--- src/rtl/mult_job_arbiter.sv ---
// Round-robin arbiter/sequencer that shares one multiply/popcount engine between NREQ requesters.
// Latency: request seen in IDLE at k gives ready at k+1 and start at k+2; done at d gives rsp_valid at d+1; one job at a time.
module mult_job_arbiter #(
    parameter int NREQ    = 4,
    parameter int AW      = 24,
    parameter int WW      = 32,
    parameter int LW      = 6,
    parameter int TIMEOUT = 64,
    localparam int GW     = $clog2(NREQ)
) (
    input  logic                 clk,
    input  logic                 reset,
    input  logic [NREQ-1:0]      req_valid,
    input  logic [NREQ*AW-1:0]   req_a1,
    input  logic [NREQ*AW-1:0]   req_a2,
    output logic [NREQ-1:0]      req_ready,
    output logic [NREQ-1:0]      rsp_valid,
    output logic [WW-1:0]        rsp_w,
    output logic [LW-1:0]        rsp_l,
    output logic                 rsp_ovf,
    output logic                 rsp_timeout,
    output logic                 eng_start,
    output logic [AW-1:0]        eng_a1,
    output logic [AW-1:0]        eng_a2,
    input  logic                 eng_done,
    input  logic [WW-1:0]        eng_w,
    input  logic [LW-1:0]        eng_l,
    input  logic                 eng_ovf,
    output logic                 busy,
    output logic [GW-1:0]        grant_id,
    output logic [15:0]          job_count
);

    localparam int TW = $clog2(TIMEOUT);
    localparam logic [TW-1:0] WD_LAST = TW'(TIMEOUT - 1);

    typedef enum logic [2:0] {
        S_IDLE,
        S_ISSUE,
        S_START,
        S_WAIT,
        S_RESP
    } state_t;

    state_t          r_state;
    state_t          w_state_nxt;
    logic [GW-1:0]   r_ptr;
    logic [GW-1:0]   r_grant;
    logic [TW-1:0]   r_wdog;
    logic [AW-1:0]   r_a1;
    logic [AW-1:0]   r_a2;
    logic [WW-1:0]   r_rsp_w;
    logic [LW-1:0]   r_rsp_l;
    logic            r_rsp_ovf;
    logic            r_rsp_to;
    logic [15:0]     r_job_cnt;

    logic [GW-1:0]   w_pick;
    logic [GW-1:0]   w_idx;
    logic            w_any;
    logic            w_granted_vld;
    logic            w_timeout;

    // Scan starting at the round-robin pointer; first requester found wins.
    always_comb begin
        w_any  = 1'b0;
        w_pick = '0;
        w_idx  = '0;
        for (int i = 0; i < NREQ; i++) begin
            w_idx = GW'((int'(r_ptr) + i) % NREQ);
            if (!w_any && req_valid[w_idx]) begin
                w_any  = 1'b1;
                w_pick = w_idx;
            end
        end
    end

    assign w_granted_vld = req_valid[r_grant];
    assign w_timeout     = (r_wdog == WD_LAST);

    always_comb begin
        w_state_nxt = r_state;
        case (r_state)
            S_IDLE:  if (w_any) w_state_nxt = S_ISSUE;
            S_ISSUE: w_state_nxt = w_granted_vld ? S_START : S_IDLE;
            S_START: w_state_nxt = S_WAIT;
            S_WAIT:  if (eng_done || w_timeout) w_state_nxt = S_RESP;
            S_RESP:  w_state_nxt = S_IDLE;
            default: w_state_nxt = S_IDLE;
        endcase
    end

    always_comb begin
        req_ready = '0;
        rsp_valid = '0;
        eng_start = 1'b0;
        busy      = (r_state != S_IDLE);
        case (r_state)
            S_ISSUE: req_ready = NREQ'(1) << r_grant;
            S_START: eng_start = 1'b1;
            S_RESP:  rsp_valid = NREQ'(1) << r_grant;
            default: ;
        endcase
    end

    always_ff @(posedge clk) begin
        if (reset) begin
            r_state   <= S_IDLE;
            r_ptr     <= '0;
            r_grant   <= '0;
            r_wdog    <= '0;
            r_a1      <= '0;
            r_a2      <= '0;
            r_rsp_w   <= '0;
            r_rsp_l   <= '0;
            r_rsp_ovf <= 1'b0;
            r_rsp_to  <= 1'b0;
            r_job_cnt <= '0;
        end else begin
            r_state <= w_state_nxt;
            case (r_state)
                S_IDLE: begin
                    if (w_any) r_grant <= w_pick;
                end
                S_ISSUE: begin
                    // A withdrawn request leaves operands and pointer untouched.
                    if (w_granted_vld) begin
                        r_a1 <= req_a1[r_grant*AW +: AW];
                        r_a2 <= req_a2[r_grant*AW +: AW];
                    end
                end
                S_START: begin
                    r_wdog <= '0;
                end
                S_WAIT: begin
                    r_wdog <= r_wdog + TW'(1);
                    if (eng_done) begin
                        r_rsp_w   <= eng_w;
                        r_rsp_l   <= eng_l;
                        r_rsp_ovf <= eng_ovf;
                        r_rsp_to  <= 1'b0;
                    end else if (w_timeout) begin
                        r_rsp_w   <= '0;
                        r_rsp_l   <= '0;
                        r_rsp_ovf <= 1'b0;
                        r_rsp_to  <= 1'b1;
                    end
                end
                S_RESP: begin
                    r_ptr     <= (r_grant == GW'(NREQ - 1)) ? '0 : r_grant + GW'(1);
                    r_job_cnt <= r_job_cnt + 16'd1;
                end
                default: ;
            endcase
        end
    end

    assign eng_a1      = r_a1;
    assign eng_a2      = r_a2;
    assign rsp_w       = r_rsp_w;
    assign rsp_l       = r_rsp_l;
    assign rsp_ovf     = r_rsp_ovf;
    assign rsp_timeout = r_rsp_to;
    assign grant_id    = r_grant;
    assign job_count   = r_job_cnt;

    always_ff @(posedge clk) begin
        if (!reset) begin
            assert ($countones({req_ready, rsp_valid, eng_start}) <= 1);
        end
    end

endmodule

--- config.mk ---
export PLATFORM = ihp-sg13g2
export DESIGN_NAME = mult_job_arbiter
export DESIGN_NICKNAME = d
export VERILOG_FILES = /design/src/rtl/mult_job_arbiter.sv
export SDC_FILE = /design/constraint.sdc
export NUM_CORES = 1
export LEC_CHECK = 0
export ABC_AREA = 1
export BUFFER_PORTS_ARGS = -buffer_cell sg13g2_buf_2
export CORE_MARGIN = 20
export CORE_UTILIZATION = 47
export CTS_CLUSTER_DIAMETER = 40
export DETAILED_ROUTE_END_ITERATION = 10
export PLACE_DENSITY = 0.91
export SLEW_MARGIN = 20
export SYNTH_ARGS = -nofsm -noshare
export SYNTH_HDL_FRONTEND = slang
export SYNTH_SLANG_ARGS = --single-unit
--- constraint.sdc ---
create_clock -name clk -period 2 [get_ports clk]
set_input_delay 0.4 -clock clk [delete_from_list [all_inputs] [get_ports clk]]
set_output_delay 0.4 -clock clk [all_outputs]
set_load 0.02 [all_outputs]
==> metrics.yaml, run 1 <==
finalHoldViolCount: 0
cts_buffer_depth: 3
post-route-min-period_ps: 1680
max_freq_mhz: 595
post_cts_resized: 0
final_cell_mix: "359 x buf_2, 139 x a22oi_1, 130 x nor2_1"
placedInstanceArea_mm2: 0.0149
dr.first_iter.drc_count: 468
swShare_pct: 19.4
dp_hpwl_um: 29000
grt_max_degree: 17
r2r_end: "rsp_w[8]$_SDFFE_PP0P_"
grtUsagemetal3_pct: 20.6
die-area_mm2: 0.0361
ys_types: 23
overflow: 0
min_from: "eng_l[3]"
p_clk_share_pct: 44.5
timing.slew.headroom_pct: 82.3
wl_metal2_um: 17300
viasPerCell: 5.74
p_sw_mw: 1.45
totalNegativeSetupSlack_ps: 0
wl_per_cell_um: 28.5
ys_warn_count: 1
ir_worst_vdd_uv: 8060
hold_path_end: "rsp_l[3]$_SDFFE_PP0P_"
cts-root-buf: "buf_8"
fin_crit_sh_pct: 84.0
power.density_mw_per_mm2: 453
drv_fanout: 1
crit_type: "flop to primary output"
diodes: 0
maxSlewViolCount: 0
cts_buffers: 49
violations: "fanout limit"
p_int_mw: 6.00
vias: 7081
clkSinkCount: 117
startpoint_type: "flop"
dr_wl_metal3_um: 16300
antenna_found_initial: 0
initial_core_util_pct: 49.1
r2r-start: "r_state[1]$_SDFFE_PP0P_"
gr-usage-metal2_pct: 31.0
num_io_pins: 354
use_metal4_pct: 0.297
htreeDepth: 5
dpl_worst_slack_ps: 404
fillers: 893
combPwrFrac_pct: 10.7
critPathMaxFanout: 4
firstDrtPassIters: 4
grt_busiest_layer: "Metal2"
synthTopCellsByArea: "dfrbpq_1 54%, a22oi_1 14%, a21oi_1 9.4%"
grt_use_total_pct: 12.7
cts_setup_buffers: 0
final_util_pct: 76.5
hold_depth: 3
portBuffers: 353
required_ps: 1600
ys_ff_latch: 117
hold_ws_ps: 238
well_tap_count: 0
ant_nets: 0
rrSetupSlack_ps: 340
grt_pass1_wl_um: 51800
synth_top_area_cell: "dfrbpq_1"
rsz0062_at_grt: "false"
synth_seq_area_share_pct: 54.3
path_clk_slew_ps: 20
r2r_cells: 10
syn_area_mm2: 0.0106
setup_viol: 0
core_area_mm2: 0.0215
nNetsFinal: 1462
tightest_slew_ps: 443
grt_pass1_vias: 7110
cts_tree: "done"
cap_violations: 0
clock_skew_ps: 4.23
finalWeightedCongestion: 0.636
crit_arrival_ps: 1280
die_width_um: 190
core.rowCount: 38
cts_hold_buf: 0
drive_above_1_share_pct: 34.1
critPathLaunch: "r_state[0]$_SDFFE_PP0P_"
final_area_mm2: 0.0165
wl_um: 35100
leakagePower_nw: 453
power_frac_seq_pct: 44.8
setup_ws_ps: 321
layout_commonest_cell: "buf_2"
wl_metal4_um: 1550
end_kind: "primary output"
post-synth-top-area-fraction_pct: 54.3
syn-instance-count: 673
area_growth_pct: 55.7
drc: 0
clk_latency_ps: 360
avgSynthCellArea_um2: 15.7
outcome: "finished with violations"
die_y_um: 190
hp-class: "primary input to flop"
==> cell usage after synthesis (all sizes together) <==
cell and count:
a21o 1, a21oi 109, a22oi 139, and2 3
buf 55, dfrbpq 117, inv 37, nand2 24
nand2b 2, nand3 4, nand3b 1, nand4 2
nor2 134, nor2b 6, nor3 23, o21ai 14
tiehi 1, xnor2 1
==> worst max-delay path: stages, from the launching register on <==
cell      delay [ps]
dfrbpq_1         220
inv_1             70
nor3_1           230
inv_1            190
nor2_1            90
buf_2            130
==> how the worst max path moves through the flow <==
stage	to	slack (ps)	cells after the start
after CTS	req_ready[3]	310	5
after floorplan	job_count[14]$_SDFFE_PP0P_	590	9
final	req_ready[3]	320	5
after detailed placement	eng_a2[4]$_SDFFE_PP0P_	400	10
after global placement	rsp_w[4]$_SDFFE_PP0P_	470	10
after global routing	eng_a2[4]$_SDFFE_PP0P_	150	10
==> logic make-up after synthesis <==
logic type	synth area share, %
simple gates	14.9
xor+xnor	0.137
compound gates	25.0
buf+inv	5.69
flops	54.3
other cells	0.0687
==> per-layer routing <==
layer	part of all wire, %	up-vias
Metal5	0	-
Metal4	4.4	0
Metal3	46	276
Metal2	49	3297
Metal1	-	3508
==> power groups by stage <==
stage	logic (mW)	clock network, mW	registers (mW)
final	0.797	3.32	3.34
after global routing	0.866	3.46	3.34
after CTS	0.779	3.34	3.34
after detailed placement	0.771	0	3.36
after global placement	0.757	0	3.36
after floorplan	0.339	0	3.40
==> cell type report <==
class                      instances  area, µm²  area share [%]
inverter                          37        201            1.22
timing repair buffer             439       3880            23.6
sequential                       117       5730            34.8
multi-input combinational        463       4230            25.7
clock buffer                      49       1500            9.14
tie                              117        849            5.16
clock inverter                    11       59.9           0.364
==> through the flow <==
stage               std cells  power (mW)
floorplan                 789        3.74
detailed placement       1173        4.13
finish                   1233        7.45
global route             1233        7.67
CTS                      1233        7.45
global placement         1173        4.11
==> state kept, by name, summed over array words and instances (netlist names), 2 cells and up <==
name,count
job_count,16
eng_a2,24
r_wdog,6
rsp_l,6
r_ptr,2
r_state,3
eng_a1,24
rsp_w,32
grant_id,2
No activity file was read; power rests on OpenSTA's default activity.
==> run 2, diff against run 1 <==
- CORE_UTILIZATION: 47 -> 42
- PLACE_DENSITY: 0.91 -> 0.86
- clock period: 2 -> 1.43 ns (I/O delays scaled with it)
==> run 2 against run 1 <==
Compared with the run above: the flow still finishes with violations (fanout limit); clock-buffer cell count stayed put; clock power rose by 39%; die area increased by 9.3%; sequential share of layout area is 0.78 points lower; wire length down 1.0%; sequential power grew 40%; critical path depth up 5; power is 40% higher; utilization is 7.8 points lower; cell area up 2.4%; hold slack worse by 110 ps; highest routed layer unchanged.
==> metrics.yaml, run 2 (synthesis gave the netlist of run 1 again) <==
tightest_slew_ps: 187
r2r-start: "r_state[2]$_SDFFE_PP0P_"
outcome: "finished with violations"
hp-class: "primary input to flop"
wl_per_cell_um: 27.5
violations: "fanout limit"
leakagePower_nw: 607
timing.slew.headroom_pct: 92.5
hold_depth: 3
fin_crit_sh_pct: 97.9
finalHoldViolCount: 0
fillers: 1202
startpoint_type: "flop"
clk_latency_ps: 360
final_cell_mix: "370 x buf_2, 139 x a22oi_1, 122 x nor2_1"
cap_violations: 0
critical_path.max_stage_delay_ps: 240
cts_hold_buf: 0
end_kind: "flop"
initial_core_util_pct: 43.0
largest_register_ffs: 32
cp_slowest_cell: "dfrbpq_1"
swShare_pct: 19.3
num_io_pins: 354
max_freq_mhz: 714
area_growth_pct: 59.5
grt_pass1_wl_um: 50000
grt_use_total_pct: 11.3
crit_path_cell_trace: "nand2_2, nor2_2, nand4_1, nor3_2, nand4_1, nor3_2, buf_8, and2_2, nor2_2, nor2_2"
drive_above_1_share_pct: 36.7
drc: 0
viasPerCell: 5.49
critPathBufInv: 1
wl_metal2_um: 17700
grt_max_degree: 17
final_cells: 1263
routed.top_layer: "Metal4"
r2r_cells: 10
clock_skew_ps: 5.06
power_frac_seq_pct: 44.6
p_int_mw: 8.44
dp_hpwl_um: 28500
power.density_mw_per_mm2: 621
diodes: 0
antenna_found_initial: 0
die-area_mm2: 0.0394
rsz0062_at_grt: "true"
wl_um: 34800
portBuffers: 353
drv_fanout: 1
path_delay_family: "simple AND/OR/NAND/NOR gates"
critPathMaxFanout: 5
firstDrtPassIters: 5
cts_buffer_depth: 3
path_depth: 10
ant_nets: 0
ir_worst_vdd_uv: 8530
p_clk_share_pct: 44.2
core.rowCount: 41
regArea_mm2: 0.00574
p_sw_mw: 2.02
wl_metal4_um: 1380
min_from: "eng_l[3]"
path_common_cell: "nor2_2"
core_area_mm2: 0.0245
multiInputGateArea_mm2: 0.00427
post-route-min-period_ps: 1400
finalWeightedCongestion: 0.616
required_ps: 1670
vias: 6930
path_clk_slew_ps: 20
die_y_um: 199
maxSlewViolCount: 0
cts_buffers: 49
htreeDepth: 5
overflow: 0
dpl_worst_slack_ps: -55.6
cts_tree: "done"
dr.first_iter.drc_count: 443
cts-root-buf: "buf_8"
dr_wl_metal3_um: 15700
grt_pass1_vias: 6896
die_width_um: 199
hold_ws_ps: 126
clkSinkCount: 117
well_tap_count: 0
crit_arrival_ps: 1640
combPwrFrac_pct: 11.1
crit_type: "flop to flop"
layout_commonest_cell: "buf_2"
dp.cells: 1188
nNetsFinal: 1492
setup_viol: 0
setup_ws_ps: 30.3
critPathLaunch: "r_state[2]$_SDFFE_PP0P_"
-- run 2: changes by cell type in the layout (fill, tap and decap cells not counted), moves of 3 or more --
cell and change:
buf_1 +8, buf_2 +11, buf_4 +8, buf_8 +3, dfrbpq_1 -5, dfrbpq_2 +5
inv_1 -4, inv_2 +4, nor2_1 -8, nor2_2 +8
-- run 2: what timing repair did --
item                                    CTS  global route
endpoints found under the setup margin   16            88
pin swaps                                 2             6
resized for setup                         8            22
setup buffers                             8             7
-- run 2: stage by stage --
stage	utilization, %	total power [mW]	area [µm²]	setup TNS (ps)
final	68.7	10.5	16900	0
after detailed placement	61.3	5.79	15100	-186
after global routing	68.7	10.8	16900	-275
after CTS	68.1	10.5	16700	0
after global placement	61.3	5.77	15000	0
after floorplan	-	5.23	11400	0
-- run 2: worst register-to-register path, stage delays in order, from the launching register on --
cell	delay [ps]
dfrbpq_1	240
nand2_2	100
nor2_2	90
nand4_1	160
nor3_2	130
nand4_1	160
nor3_2	120
buf_8	110
and2_2	110
nor2_2	30
nor2_2	40
-- run 2: final cells by class --
class,instances,area share (%)
Tie cell,117,5.04
Clock buffer,49,8.92
Inverter,37,1.24
Sequential cell,117,34.1
Timing Repair Buffer,469,25.1
Clock inverter,11,0.355
Multi-Input combinational cell,463,25.3
-- run 2: metal layers --
layer	global-route usage [%]	vias up
Metal4	0.238	0
Metal2	28.3	3138
Metal5	0	-
Metal1	-	3563
Metal3	17.9	229
-- run 2: final timing paths --
kind	end	slack, ps
max	job_count[14]$_SDFFE_PP0P_	30
min	rsp_l[3]$_SDFFE_PP0P_	130
max reg2reg	job_count[14]$_SDFFE_PP0P_	30
min reg2reg	rsp_timeout$_SDFFE_PP0P_	290
-- run 2: power by group through the flow --
stage | Sequential, mW | Combinational [mW] | Clock (mW)
final | 4.67 | 1.17 | 4.63
after CTS | 4.66 | 1.12 | 4.68
after detailed placement | 4.70 | 1.10 | 0
after global routing | 4.67 | 1.28 | 4.85
after global placement | 4.69 | 1.08 | 0
after floorplan | 4.75 | 0.474 | 0
==> run 3, diff against run 2 <==
- CORE_UTILIZATION: 42 -> 43
- CTS_BUF_LIST: unset -> sg13g2_buf_8
- PLACE_DENSITY: 0.86 -> 0.88
- clock period: 1.43 -> 1.25 ns (I/O delays scaled with it)
==> run 3 against run 2 <==
Compared with the run above: the flow finishes with violations (fanout limit, setup timing); sequential power is 15% higher; clock skew is 3.3 ps higher; die area is 1.9% lower; register-to-register slack worse by 220 ps.
==> metrics.yaml, run 3 (synthesis gave the netlist of run 1 again) <==
path_clk_slew_ps: 20
die_y_um: 197
wl_per_cell_um: 30.8
max_freq_mhz: 693
clock_skew_ps: 8.38
tightest_slew_ps: 224
portBuffers: 353
r2r_cells: 9
leakagePower_nw: 529
required_ps: 1420
r2r_end: "job_count[13]$_SDFFE_PP0P_"
multiInputGateArea_mm2: 0.00479
cts_hold_buf: 0
final_util_pct: 75.7
viasPerCell: 5.92
layout_commonest_cell: "buf_2"
ir_worst_vdd_uv: 11500
setup_viol: 62
maxSlewViolCount: 0
final_cell_mix: "366 x buf_2, 139 x a22oi_1, 117 x tiehi"
timing.slew.headroom_pct: 91.1
crit_type: "flop to flop"
fin_crit_sh_pct: 115
dp_hpwl_um: 29300
dr_wl_metal3_um: 17300
die_width_um: 197
end_kind: "flop"
outcome: "finished with violations"
hold_depth: 3
cts_tree: "done"
antenna_found_initial: 0
dpl_worst_slack_ps: -121
grt_pass1_vias: 7216
min_from: "eng_w[9]"
hp-class: "primary input to flop"
well_tap_count: 0
drc: 0
cts-root-buf: "buf_8"
r2r-start: "job_count[0]$_SDFFE_PP0P_"
nNetsFinal: 1517
cap_violations: 0
startpoint_type: "flop"
cts_buffer_depth: 3
wl_metal2_um: 19300
drv_fanout: 1
area_growth_pct: 69.4
cts_buffers: 49
clkSinkCount: 117
htreeDepth: 5
die-area_mm2: 0.0387
initial_core_util_pct: 44.7
violations: "fanout limit, setup timing"
setup_ws_ps: -192
finalWeightedCongestion: 0.622
vias: 7627
critPathMaxFanout: 4
num_io_pins: 354
wl_metal4_um: 3020
wl_um: 39700
dr.first_iter.drc_count: 610
drive_above_1_share_pct: 46.7
crit_arrival_ps: 1610
grt_pass1_wl_um: 52200
grt_use_total_pct: 12.0
clk_latency_ps: 300
regArea_mm2: 0.00575
post-route-min-period_ps: 1440
power.density_mw_per_mm2: 636
fillers: 945
hold_path_end: "rsp_w[9]$_SDFFE_PP0P_"
ant_nets: 0
rsz0062_at_grt: "true"
grt_max_degree: 17
rrSetupSlack_ps: -190
finalHoldViolCount: 0
core.rowCount: 40
largest_register_ffs: 32
diodes: 0
overflow: 0
core_area_mm2: 0.0237
firstDrtPassIters: 5
-- run 3: cell types whose count changed in the layout (fill, tap and decap cells not counted), moves of 4 or more --
| cell | before | now |
|---|---|---|
| buf_16 | 16 | 8 |
| a21oi_1 | 109 | 31 |
| nand2_2 | 3 | 7 |
| buf_8 | 38 | 77 |
| inv_1 | 44 | 38 |
| a21oi_2 | 0 | 78 |
| nor2_1 | 122 | 100 |
| nor2_2 | 12 | 34 |
| buf_2 | 370 | 366 |
| nand2_1 | 21 | 17 |
-- run 3: repair_timing --
action                                  in CTS  in global routing
pin swaps                                    7                 23
endpoints found under the hold margin        0                  0
endpoints found under the setup margin      59                105
setup buffers                               10                 27
resized for setup                           28                172
cloned                                       0                  0
-- run 3: worst max path at each step --
stage                                    from                         end  slack [ps]  cells past startpoint
global route          r_state[0]$_SDFFE_PP0P_  job_count[13]$_SDFFE_PP0P_        -300                     10
floorplan             r_state[0]$_SDFFE_PP0P_  job_count[14]$_SDFFE_PP0P_        -140                     10
global placement      r_state[1]$_SDFFE_PP0P_  job_count[14]$_SDFFE_PP0P_         0.6                     10
finish              job_count[0]$_SDFFE_PP0P_  job_count[13]$_SDFFE_PP0P_        -190                      9
detailed placement    r_state[1]$_SDFFE_PP0P_  job_count[14]$_SDFFE_PP0P_        -120                     10
CTS                 job_count[0]$_SDFFE_PP0P_  job_count[14]$_SDFFE_PP0P_        -160                      9
-- run 3: critical path, stage by stage, from the launching register on --
cell and delay (ps):
dfrbpq_2 180, nand3_1 130, nor2_2 90, nand4_1 170, nor3_2 110, nand4_1 170
nor3_2 190, buf_1 130, nor2_1 40, nor3_1 90
-- run 3: final cells by class --
class / instances / share of cell area [%]
inverter: 37 / 1.29
multi-input combinational: 463 / 26.8
timing repair buffer: 494 / 28.3
clock inverter: 11 / 0.334
tie: 117 / 4.74
clock buffer: 49 / 6.46
sequential: 117 / 32.1
-- run 3: per-stage QoR --
stage	TNS (ps)	std cells	power [mW]	hold WS [ps]	cell area (µm²)
floorplan	-410	789	5.99	270	11400
global placement	0	1194	6.66	280	15300
finish	-4200	1288	11.4	146	17900
CTS	-711	1263	10.9	126	16700
detailed placement	-555	1194	6.70	291	15300
global route	-11320	1288	11.7	120	17900
-- run 3: power by group --
| part | total, mW | internal, mW | switching (mW) |
|---|---|---|---|
| registers | 5.36 | 5.28 | 0.0740 |
| logic | 1.77 | 0.804 | 0.970 |
| clock network | 4.25 | 2.89 | 1.36 |
| total | 11.4 | 8.97 | 2.41 |
-- run 3: layer usage --
metal   part of all wire (%)  global-route usage, %  vias to the layer above
Metal1                     -                      -                     3614
Metal2                    49                   29.0                     3552
Metal3                    44                   19.3                      452
Metal4                   7.6                  0.663                        9
Metal5                  0.20                      0                        -
